## src/rtl/rf_write_arbiter.sv

```systemverilog
// Arbitrates the register-file write port between write-back (always wins) and a
// small FIFO of long-latency results that drains on idle write-back cycles.
module rf_write_arbiter #(
  parameter int DATA_WIDTH = 16,
  parameter int ADDR_WIDTH = 2,
  parameter int DEPTH      = 2
) (
  input  logic                     clk,
  input  logic                     reset,
  input  logic                     wb_valid,
  input  logic [ADDR_WIDTH-1:0]    wb_addr,
  input  logic [DATA_WIDTH-1:0]    wb_data,
  input  logic                     lu_valid,
  input  logic [ADDR_WIDTH-1:0]    lu_addr,
  input  logic [DATA_WIDTH-1:0]    lu_data,
  output logic                     lu_ready,
  output logic                     rf_write,
  output logic [ADDR_WIDTH-1:0]    rf_addr3,
  output logic [DATA_WIDTH-1:0]    rf_data3,
  output logic [2**ADDR_WIDTH-1:0] pending,
  output logic                     drain_req
);

  localparam int PTR_W = $clog2(DEPTH);
  localparam int CNT_W = $clog2(DEPTH + 1);
  localparam logic [CNT_W-1:0] FULL = CNT_W'(DEPTH);

  logic [DEPTH-1:0]      fifo_live;
  logic [ADDR_WIDTH-1:0] fifo_addr [DEPTH];
  logic [DATA_WIDTH-1:0] fifo_data [DEPTH];
  logic [PTR_W-1:0]      head;
  logic [PTR_W-1:0]      tail;
  logic [CNT_W-1:0]      count;

  logic pop;
  logic push;

  // Handshake: a result transfers at a posedge where lu_valid && lu_ready; lu_ready
  // never depends on lu_valid, and an offered result may change only after transfer.
  assign pop       = !reset && !wb_valid && (count != '0);
  assign lu_ready  = !reset && ((count < FULL) || pop);
  assign push      = lu_valid && lu_ready;
  assign drain_req = !reset && (count == FULL) && wb_valid;

  always_comb begin
    rf_write = 1'b0;
    rf_addr3 = '0;
    rf_data3 = '0;
    if (!reset) begin
      if (wb_valid) begin
        rf_write = 1'b1;
        rf_addr3 = wb_addr;
        rf_data3 = wb_data;
      end else if (pop) begin
        rf_write = fifo_live[head];
        rf_addr3 = fifo_addr[head];
        rf_data3 = fifo_data[head];
      end
    end
  end

  // Popped slots have live cleared, so only occupied entries can contribute here.
  always_comb begin
    pending = '0;
    for (int i = 0; i < DEPTH; i++) begin
      if (fifo_live[i]) pending[fifo_addr[i]] = 1'b1;
    end
    if (reset) pending = '0;
  end

  always_ff @(posedge clk) begin
    if (reset) begin
      head      <= '0;
      tail      <= '0;
      count     <= '0;
      fifo_live <= '0;
    end else begin
      for (int i = 0; i < DEPTH; i++) begin
        if (wb_valid && (fifo_addr[i] == wb_addr)) fifo_live[i] <= 1'b0;
      end
      if (pop) begin
        fifo_live[head] <= 1'b0;
        head            <= head + PTR_W'(1);
      end
      // Push comes last: when full, the popped slot is the one being refilled.
      if (push) begin
        fifo_live[tail] <= !(wb_valid && (lu_addr == wb_addr));
        fifo_addr[tail] <= lu_addr;
        fifo_data[tail] <= lu_data;
        tail            <= tail + PTR_W'(1);
      end
      count <= count + CNT_W'(push) - CNT_W'(pop);
    end
  end

endmodule

```

## config.mk

```make
export PLATFORM = asap7
export DESIGN_NAME = rf_write_arbiter
export DESIGN_NICKNAME = d
export VERILOG_FILES = /design/src/rtl/rf_write_arbiter.sv
export SDC_FILE = /design/constraint.sdc
export NUM_CORES = 1
export LEC_CHECK = 0
export ABC_AREA = 1
export BUFFER_PORTS_ARGS = -buffer_cell BUFx2_ASAP7_75t_R
export CAP_MARGIN = 0
export CORE_MARGIN = 1
export CORE_UTILIZATION = 44
export CORNER = TC
export CTS_CLUSTER_DIAMETER = 15
export CTS_CLUSTER_SIZE = 12
export DETAILED_ROUTE_END_ITERATION = 16
export PLACE_DENSITY = 0.69
export SYNTH_ARGS = -nofsm -noshare
export SYNTH_HDL_FRONTEND = slang
export SYNTH_SLANG_ARGS = --single-unit
```

## constraint.sdc

```tcl
# times in ps, capacitances in fF
create_clock -name clk -period 510 [get_ports clk]
set_clock_uncertainty 15 [all_clocks]
set_input_delay 153 -clock clk [delete_from_list [all_inputs] [get_ports clk]]
set_output_delay 153 -clock clk [all_outputs]
set_load 3 [all_outputs]
```

Word-level counts from Yosys, hierarchy flattened:

Memory sizes are Yosys's and may differ from the RTL's. A register that Yosys moved wholly into a read port is not among the register bits.
Index checks and enable logic that the tools add are counted.

* flip-flop bits (word level): 6
* bits in latches: 0
* bits in writable memories: 36
* bits in read-only memories: 0
* input port bits: 40
* output and inout port bits: 25
* logic and storage cells: 81
* memories: 2

* add/sub/neg operators: 4
* $mul: 0
* div/mod/pow operators: 0
* magnitude comparators: 9
* eq/ne operators: 4
* shifts and indexed selects: 0
* mux-type cells: 37
* bitwise operators: 3
* reductions and logical operators: 18

Memory list
* fifo_data: depth 2, width 16, read ports 1, clocked after Yosys merged registers in 1, write ports 1, line 30 `logic [DATA_WIDTH-1:0] fifo_data [DEPTH];`
* fifo_addr: depth 2, width 2, read ports 3, clocked after Yosys merged registers in 1, write ports 1, line 29 `logic [ADDR_WIDTH-1:0] fifo_addr [DEPTH];`

Operators by type and width (count)
* 2-to-1 mux 16 bit: 3
* 2-to-1 mux 1 bit: 20
* logical AND 1 bit: 13
* 2-to-1 mux 2 bit: 6
* 2-to-1 mux 4 bit: 3
* equality test 2 bit: 3
* < comparator 2 x 3 -> 1 bit (second input constant): 2
* demux 1 bit (select 2 bit): 2
* greater-or-equal comparator 2 x 1 -> 1 bit (second input constant): 2
* < comparator 1 x 2 -> 1 bit (second input constant): 2
* OR 4 bit: 1
* zero test 1 bit: 3
* adder 1 bit (second input constant): 2
* adder 2 x 1 -> 2 bit: 1
* AND 2 bit: 1
* bitwise mux 2 bit: 1
* demux 1 bit (select 1 bit): 2
* equality test 2 bit (second input constant): 1
* greater-or-equal comparator 1 bit (second input constant): 2
* < comparator 2 bit (second input constant): 1
* inverter 2 bit: 1
* nonzero test 2 bit: 1
* subtractor 2 x 1 -> 2 bit: 1
* logical OR 1 bit: 1

Longest topological paths before layout:

Gate-level depths: netlist of run 1.

* depth in word-level cells: 10
* depth in mapped cells: 8
* depth with buffers taken out: 6

Worst setup path after synthesis of run 1:

Ideal clock, no wire load.

* path kind: input to output
* start: input port wb_valid
* end: output port rf_write
* arrival: 309.2 ps
* required time: 342.0 ps
* setup slack: 32.8 ps
* cell stages on the path: 7
* buffers on the path: 2
* cells stage by stage: BUFx3 NOR2x1 AND2x2 BUFx2 NAND2x1 OA21x2 AOI21x1

* cells in the longest elaborated chain, start to end: 6

Ends and longest elaborated chain
* start: declaration: line 10 `input logic wb_valid,`
* zero test 1 bit: line 40 `assign pop = !reset && !wb_valid && (count != '0);`
* logical AND 1 bit (2 in series): line 40
* 2-to-1 mux 1 bit: line 54 `end else if (pop) begin`
* 2-to-1 mux 1 bit *: line 50 `if (wb_valid) begin`
* 2-to-1 mux 1 bit *: line 49 `if (!reset) begin`
* end: declaration: line 17 `output logic rf_write,`

Every way passes the cells marked *; elsewhere a longest branch is shown, timed or not.

Worst setup path after layout of run 1:

* start: input port wb_valid
* end: output port rf_addr3[1]

* cells in the longest elaborated chain, start to end: 6

Ends and longest elaborated chain
* zero test 1 bit: line 40
* logical AND 1 bit (2 in series): line 40
* 2-to-1 mux 2 bit: line 54
* 2-to-1 mux 2 bit *: line 50
* 2-to-1 mux 2 bit *: line 49
* end: declaration: line 18 `output logic [ADDR_WIDTH-1:0] rf_addr3,`

Marked as above.

==> impl_metrics.env, run 1 <==
export IMPL_yosys_top_cells_area="DFFHQNx1 38%, NAND2x1 11%, NOR2x1 11%, AO21x1 7.4%, AO32x1 6.3%"
export IMPL_min_period_ps=483
export IMPL_ant_nets=0
export IMPL_ctsHoldBuffers=0
export IMPL_postCtsSetupRepairBufs=0
export IMPL_crit_type="in2out"
export IMPL_ios=65
export IMPL_path_delay_family="buffers and inverters"
export IMPL_fin_crit_sh=0.947
export IMPL_dr_wl_m3_um=276
export IMPL_multiInputGateArea_um2=18.1
export IMPL_grt_max_degree=40
export IMPL_rsz0062_at_grt="false"
export IMPL_finalSetupViolCount=0
export IMPL_area_delta_synth_final_pct=17.9
export IMPL_portBuffers=64
export IMPL_placed_area_um2=38.4
export IMPL_drt_iter0_markers=42
export IMPL_final_setup_tns_ps=0
export IMPL_num_antenna_cells=0
export IMPL_wl_m4_um=52
export IMPL_num_fill_cells=429
export IMPL_seq_area_um2=12.5
export IMPL_critPathMaxStageDelay_ps=34
export IMPL_clock_latency_ps=53
export IMPL_start_util=0.458
export IMPL_final_area_um2=39.0
export IMPL_place_gp_congestion=0.523
export IMPL_clockBufferDepth=2
export IMPL_synth_top_area_cell="DFFHQNx1"
export IMPL_die_width_um=10.7
export IMPL_final_cell_mix="70 x BUFx2, 43 x DFFHQNx1, 42 x NAND2x1, 41 x NOR2x1, 28 x AO21x1"
export IMPL_leakage_nw=31.4
export IMPL_cts_max_level=2
export IMPL_worst_slack_ps=26.9
export IMPL_p_per_area_nw_per_um2=7070
export IMPL_via_count=2384
export IMPL_wl_um=631
export IMPL_hp_class="reg2reg"
export IMPL_drv_slew=0
export IMPL_maxSlewHeadroom=0.460
export IMPL_cts_root_buffer="BUFx2"
export IMPL_rows=31
export IMPL_remaining_drc_errors=0
export IMPL_crit_arrival_ps=315
export IMPL_clock_sinks=43
export IMPL_p_total_mw=0.276
export IMPL_first_pass_iters=3
export IMPL_cts_tree="built"
export IMPL_max_freq_ghz=2.07
export IMPL_grt_first_pass_wirelength_mm=1.03
export IMPL_drt_vias_per_instance=6.24
export IMPL_cp_end_kind="output port"
export IMPL_yosysSeqAreaShare=0.379
export IMPL_yosysWarnings=1
export IMPL_worst_path_max_delay_cell="AND2x2"
export IMPL_dpl_hpwl_um=460
export IMPL_wire_per_inst_um=1.65
export IMPL_drive_gt1_frac=0.338
export IMPL_hold_violations=0
export IMPL_overflow=0
export IMPL_die_h_um=10.7
export IMPL_cts_buffers=5
export IMPL_syn_nets=298
export IMPL_crit_fanout=13
export IMPL_nets=359
export IMPL_critPathBufInv=3
export IMPL_critical_path_required_ps=342
export IMPL_ys_ff_latch=43
export IMPL_cpMostUsedCell="BUFx2"
export IMPL_cts_resized=0
export IMPL_track_usage=0.0703
export IMPL_postSynthCellCount=258
export IMPL_mostFrequentLayoutCell="BUFx2"
export IMPL_holdWs_ps=52.1
export IMPL_post_place_ws_ps=28.6
export IMPL_syn_area_um2=33.1
export IMPL_peakVddDrop_mv=1.73
export IMPL_grt_pass1_vias=2318
export IMPL_synthDistinctLibCells=23
export IMPL_setup_worst_path_start_class="primary input"
export IMPL_crit_chain="BUFx2 -> NOR2x1 -> AND2x2 -> BUFx6f -> AO32x1 -> BUFx2"
export IMPL_worst_pin_slew_ps=173
export IMPL_outcome="complete, no violations"
export IMPL_synth_top_cell_area_share=0.379
export IMPL_drv_cap=0
export IMPL_design_die_area_um2=114
export IMPL_placeableCoreArea_um2=72.3
export IMPL_cts_clk_slew_worst_paths_ps=37
export IMPL_syn_avg_cell_area_um2=0.128
export IMPL_wl_m2_um=267
==> area by class of cell <==
cell class              count  share of cell area
clock buffers               8              0.0172
inverters                  15              0.0168
multi-input cells         184               0.464
flip-flops and latches     43               0.321
well taps                  62              0.0463
repair buffers             70               0.134
==> synthesized netlist by cell type, drive strengths merged <==
master / n
AND2: 3
AND3: 12
AO21: 38
AO32: 18
AOI21: 5
BUF: 16
DFFHQN: 43
INV: 15
NAND2: 43
NAND3: 5
NOR2: 43
NOR3: 1
OA21: 8
OAI21: 1
OR3: 1
XOR2: 6
==> logic make-up after synthesis <==
logic type	synth area share
xor+xnor	0.0291
simple gates	0.304
compound gates	0.214
buf+inv	0.0740
flops	0.379
==> worst reg2reg max path: cells and delay by family, from the launching register on <==
family,cells,stage delay (ps)
DFF,1,69
AOI/OAI and AO/OA,2,63
buffers and inverters,1,19
and+or+nand+nor,3,124
==> flip-flops by register name (all words and copies together) (netlist names), named ones only <==
name       flops
fifo_data     32
tail           1
count          2
fifo_live      2
head           1
fifo_addr      4
==> report_power, final <==
| part | total (mW) | internal, mW | switching [mW] | leakage (nW) |
|---|---|---|---|---|
| registers | 0.151 | 0.132 | 0.0198 | 9.83 |
| clock network | 0.0503 | 0.0190 | 0.0312 | 0.682 |
| logic | 0.0742 | 0.0419 | 0.0324 | 20.9 |
==> worst paths after layout <==
path / from / end / slack, ps / depth (start not counted)
max: wb_valid / rf_addr3[1] / 27 / 6
min: count[1]$_SDFF_PP0_ / count[1]$_SDFF_PP0_ / 52 / 2
max reg2reg: count[1]$_SDFF_PP0_ / fifo_live[0]$_SDFF_PP0_ / 208 / 6
min reg2reg: count[1]$_SDFF_PP0_ / count[1]$_SDFF_PP0_ / 52 / 2
==> layer usage <==
layer | part of all wire | track usage | vias to the layer above
M5 | 0.054 | 0.0255 | 0
M6 | 0 | 0 | 0
M2 | 0.42 | 0.158 | 1256
M3 | 0.44 | 0.131 | 105
M4 | 0.082 | 0.0317 | 34
M1 | - | - | 989
M7 | 0 | 0 | -
==> stage by stage <==
stage          cells   util
6_report         382  0.540
5_1_grt          382  0.540
4_1_cts          382  0.540
3_5_place_dp     374  0.530
3_3_place_gp     374  0.530
2_1_floorplan    258      -
(Power assumes the default switching activity.)
==> run 2, diff against run 1 <==
--- a/config.mk
+++ b/config.mk
@@ -15,6 +15,7 @@
 export CTS_CLUSTER_SIZE = 12
 export DETAILED_ROUTE_END_ITERATION = 16
 export PLACE_DENSITY = 0.69
+export REMOVE_ABC_BUFFERS = 1
 export SYNTH_ARGS = -nofsm -noshare
 export SYNTH_HDL_FRONTEND = slang
 export SYNTH_SLANG_ARGS = --single-unit
==> run 2 against run 1 <==
Maximum frequency down 0.42%; sequential cell count unchanged; clock power increased by 10%; highest routed layer unchanged; register-to-register slack about the same; die area unchanged; critical path depth did not move; sequential power hardly changed.
==> impl_metrics.env, run 2 (synthesized netlist as in run 1, its figures left out) <==
export IMPL_outcome="complete, no violations"
export IMPL_area_delta_synth_final_pct=18.5
export IMPL_rsz0062_at_grt="false"
export IMPL_cts_buffers=5
export IMPL_design_die_area_um2=114
export IMPL_grt_pass1_vias=2312
export IMPL_setup_worst_path_start_class="primary input"
export IMPL_nets=360
export IMPL_crit_fanout=12
export IMPL_intPower_mw=0.196
export IMPL_critical_path_required_ps=342
export IMPL_seq_area_um2=12.5
export IMPL_ant_nets=0
export IMPL_track_usage=0.0696
export IMPL_max_freq_ghz=2.06
export IMPL_clock_latency_ps=55
export IMPL_final_setup_tns_ps=0
export IMPL_fin_crit_sh=0.951
export IMPL_grt_first_pass_wirelength_mm=1.01
export IMPL_cts_clk_slew_worst_paths_ps=40
export IMPL_mostFrequentLayoutCell="BUFx2"
export IMPL_finalSetupViolCount=0
export IMPL_rows=31
export IMPL_dpl_hpwl_um=453
export IMPL_drt_iter0_markers=72
export IMPL_drt_vias_per_instance=6.22
export IMPL_clock_sinks=43
export IMPL_p_per_area_nw_per_um2=7180
export IMPL_worst_pin_slew_ps=172
export IMPL_multiInputGateArea_um2=18.1
export IMPL_min_period_ps=485
export IMPL_holdWs_ps=53.1
export IMPL_cts_tree="built"
export IMPL_maxSlewHeadroom=0.462
export IMPL_drive_gt1_frac=0.340
export IMPL_peakVddDrop_mv=1.60
export IMPL_num_fill_cells=423
export IMPL_portBuffers=64
export IMPL_crit_type="in2out"
export IMPL_switchingPower_mw=0.0853
export IMPL_placeableCoreArea_um2=72.3
export IMPL_remaining_drc_errors=0
export IMPL_ios=65
export IMPL_drv_slew=0
export IMPL_pwr_share_seq=0.539
export IMPL_place_gp_congestion=0.525
export IMPL_grt_max_degree=40
export IMPL_drv_cap=0
export IMPL_wl_um=633
export IMPL_hold_violations=0
export IMPL_ctsHoldBuffers=0
export IMPL_overflow=0
export IMPL_leakage_nw=31.7
export IMPL_reg_largest_list="fifo_data (32), fifo_addr (4)"
export IMPL_clockBufferDepth=2
export IMPL_postCtsSetupRepairBufs=0
export IMPL_hp_class="reg2reg"
export IMPL_cts_max_level=2
export IMPL_die_h_um=10.7
export IMPL_final_cell_mix="69 x BUFx2, 43 x DFFHQNx1, 42 x NAND2x1, 41 x NOR2x1, 28 x AO21x1"
export IMPL_cp_end_kind="output port"
export IMPL_via_count=2383
export IMPL_wire_per_inst_um=1.65
export IMPL_cts_root_buffer="BUFx2"
export IMPL_largest_reg_flops=32
export IMPL_cts_resized=0
export IMPL_start_util=0.458
export IMPL_pwr_share_comb=0.264
export IMPL_die_width_um=10.7
export IMPL_first_pass_iters=2
export IMPL_regMostFlops="fifo_data"
export IMPL_crit_arrival_ps=317
export IMPL_switching_share=0.303
export IMPL_num_antenna_cells=0
export IMPL_pwr_share_clk=0.197
## run 2: worst max-delay path, cell delays in order
cell    delay [ps]
BUFx2           25
NOR2x1          19
AND2x2          35
BUFx6f          28
AO32x1          31
BUFx2           24
## run 2: cell type report
class / count / area share
multi-input cells: 184 / 0.462
flip-flops and latches: 43 / 0.320
repair buffers: 71 / 0.136
well taps: 62 / 0.0461
clock buffers: 7 / 0.0175
inverters: 15 / 0.0167
clock inverters: 1 / 0.00186
## run 2: path summary, 6_finish.rpt
check / slack, ps / to / depth (start not counted) / from
max: 25 / rf_addr3[0] / 6 / wb_valid
min: 53 / count[1]$_SDFF_PP0_ / 2 / count[1]$_SDFF_PP0_
max reg2reg: 208 / fifo_data[1][11]$_DFFE_PP_ / 5 / count[1]$_SDFF_PP0_
min reg2reg: 53 / count[1]$_SDFF_PP0_ / 2 / count[1]$_SDFF_PP0_
## run 2: power groups by stage
stage	registers [mW]	logic, mW	clock network (mW)
finish	0.152	0.0744	0.0554
CTS	0.152	0.0747	0.0561
detailed placement	0.156	0.0744	0
global route	0.153	0.0784	0.0588
floorplan	0.155	0.0586	0
global placement	0.156	0.0740	0
## run 2: through the flow
| stage | util | instance area, um2 | worst slack [ps] | instances | total power [mW] |
|---|---|---|---|---|---|
| floorplan | - | 31.3 | 32.7 | 242 | 0.213 |
| global placement | 0.532 | 38.4 | 25.2 | 375 | 0.230 |
| detailed placement | 0.532 | 38.4 | 26.7 | 375 | 0.230 |
| CTS | 0.542 | 39.2 | 25.3 | 383 | 0.283 |
| global route | 0.542 | 39.2 | 17.0 | 383 | 0.290 |
| finish | 0.542 | 39.2 | 24.9 | 383 | 0.281 |
## run 2: metal layers
layer,vias up,routed length (um),global-route usage
M1,991,-,-
M2,1233,257,0.153
M3,121,279,0.132
M4,38,61,0.0299
M5,0,34,0.0263
M6,0,0,0
M7,-,0,0
==> run 3, diff against run 2 <==
==> constraint.sdc (replaced) <==
# times in ps, capacitances in fF
create_clock -name clk -period 510 [get_ports clk]
set_clock_uncertainty 15 [all_clocks]
set_input_delay 51 -clock clk [delete_from_list [all_inputs] [get_ports clk]]
set_output_delay 51 -clock clk [all_outputs]
set_load 3 [all_outputs]
==> run 3 against run 2 <==
Clock power shrank 4.2%; die area is the same; sequential power is essentially flat; combinational power grew 2%; non-clock buffer count grew 13; sequential share of layout area shrank 0.61 points; critical path type is now reg2out; critical path depth is the same.
==> impl_metrics.env, run 3 (synthesized netlist as in run 1, its figures left out) <==
export IMPL_cts_tree="built"
export IMPL_crit_chain="NAND2x1 -> AND2x2 -> NAND2x1 -> OA21x2 -> AOI21x1 -> BUFx2"
export IMPL_drt_vias_per_instance=6.14
export IMPL_overflow=0
export IMPL_placed_area_um2=37.9
export IMPL_crit_type="reg2out"
export IMPL_final_cell_mix="90 x BUFx2, 43 x DFFHQNx1, 42 x NAND2x1, 41 x NOR2x1, 28 x AO21x1"
export IMPL_worst_slack_ps=135
export IMPL_min_period_ps=375
export IMPL_seq_area_um2=12.5
export IMPL_reg2reg_to="fifo_data[0][8]$_DFFE_PP_"
export IMPL_clockBufferDepth=2
export IMPL_rsz0062_at_grt="false"
export IMPL_wl_um=626
export IMPL_leakage_nw=31.9
export IMPL_grt_first_pass_wirelength_mm=1.04
export IMPL_max_freq_ghz=2.67
export IMPL_wl_m4_um=63
export IMPL_rows=31
export IMPL_start_util=0.458
export IMPL_portBuffers=64
export IMPL_place_inst=369
export IMPL_cpMostUsedCell="NAND2x1"
export IMPL_cts_root_buffer="BUFx2"
export IMPL_post_place_ws_ps=194
export IMPL_die_h_um=10.7
export IMPL_crit_arrival_ps=309
export IMPL_hold_path_end="fifo_data[0][6]$_DFFE_PP_"
export IMPL_remaining_drc_errors=0
export IMPL_cts_resized=0
export IMPL_num_antenna_cells=0
export IMPL_worst_path_max_delay_cell="DFFHQNx1"
export IMPL_stdcell_count=396
export IMPL_rr_worst_depth=6
export IMPL_outcome="complete, no violations"
export IMPL_multiInputGateArea_um2=18.1
export IMPL_fin_util=0.553
export IMPL_r2r_slack_ps=203
export IMPL_grt_pass1_vias=2385
export IMPL_wl_m2_um=251
export IMPL_cts_buffers=5
export IMPL_ant_nets=0
export IMPL_reg_largest_list="fifo_data (32), fifo_addr (4)"
export IMPL_first_pass_iters=4
export IMPL_worstHoldStart="lu_data[6]"
export IMPL_fin_crit_sh=0.736
export IMPL_num_fill_cells=407
export IMPL_nets=373
export IMPL_area_delta_synth_final_pct=20.7
export IMPL_drt_iter0_markers=60
export IMPL_setup_worst_path_start_class="flop"
export IMPL_via_count=2430
export IMPL_wire_per_inst_um=1.58
export IMPL_cts_clk_slew_worst_paths_ps=39
export IMPL_ios=65
export IMPL_design_die_area_um2=114
export IMPL_p_total_mw=0.280
export IMPL_clock_sinks=43
export IMPL_final_setup_tns_ps=0
export IMPL_maxSlewHeadroom=0.364
export IMPL_die_width_um=10.7
export IMPL_cp_end_kind="output port"
export IMPL_regMostFlops="fifo_data"
export IMPL_p_per_area_nw_per_um2=7010
export IMPL_critPathMaxStageDelay_ps=76
export IMPL_final_area_um2=40.0
export IMPL_placeableCoreArea_um2=72.3
export IMPL_grt_max_degree=40
export IMPL_crit_fanout=20
export IMPL_hp_class="in2reg"
export IMPL_peakVddDrop_mv=1.66
export IMPL_hold_path_cell_count=3
export IMPL_clock_latency_ps=54
export IMPL_mostFrequentLayoutCell="BUFx2"
export IMPL_drv_slew=0
export IMPL_critical_path_required_ps=444
export IMPL_dpl_hpwl_um=435
export IMPL_holdWs_ps=14.1
export IMPL_drv_cap=0
export IMPL_hold_violations=0
export IMPL_cts_max_level=2
export IMPL_finalSetupViolCount=0
export IMPL_drive_gt1_frac=0.365
export IMPL_dr_wl_m3_um=282
export IMPL_rr_startpoint="count[1]$_SDFF_PP0_"
export IMPL_largest_reg_flops=32
export IMPL_worst_pin_slew_ps=204
export IMPL_track_usage=0.0705
export IMPL_place_gp_congestion=0.528
==> run 3: changes by cell type in the layout (fill, tap and decap cells not counted), sizes merged <==
cell	delta
INV	-1
BUF	+14
==> run 3: cell type report <==
cell class | instances | area share
multi-input cells | 184 | 0.453
flip-flops and latches | 43 | 0.314
repair buffers | 84 | 0.154
well taps | 62 | 0.0452
clock buffers | 8 | 0.0179
inverters | 15 | 0.0164
==> run 3: worst max-delay path: cells and delay by family, from the launching register on <==
| kind | cells | cell delay, ps |
|---|---|---|
| AOI/OAI and AO/OA | 2 | 40 |
| and+or+nand+nor | 3 | 112 |
| DFF | 1 | 76 |
| buffers and inverters | 1 | 25 |
==> run 3: timing repair <==
action | CTS | global route
hold buffers | 17 | 2
endpoints found under the hold margin | 24 | 4
setup endpoints to repair | 0 | 0
setup buffers | 0 | 0
==> run 3: how the worst max path moves through the flow <==
stage	slack (ps)	depth (start not counted)	end	start
2_1_floorplan	135	3	rf_addr3[0]	flop
3_3_place_gp	197	7	rf_write	reset
3_5_place_dp	194	7	rf_write	reset
4_1_cts	132	6	rf_write	count[0]$_SDFF_PP0_
5_1_grt	117	6	rf_write	count[0]$_SDFF_PP0_
6_report	135	6	rf_write	count[0]$_SDFF_PP0_
==> run 3: routing by layer <==
layer  part of all wire  track usage
M4                 0.10       0.0332
M6                    0            0
M7                    0            0
M2                 0.40        0.153
M3                 0.45        0.136
M5                0.046       0.0229
==> run 3: power breakdown <==
group	internal, mW	total (mW)	leakage [nW]	switching, mW
clock	0.0220	0.0531	0.784	0.0311
sequential	0.132	0.151	9.83	0.0195
combinational	0.0431	0.0757	21.3	0.0326
total	0.197	0.280	31.9	0.0831
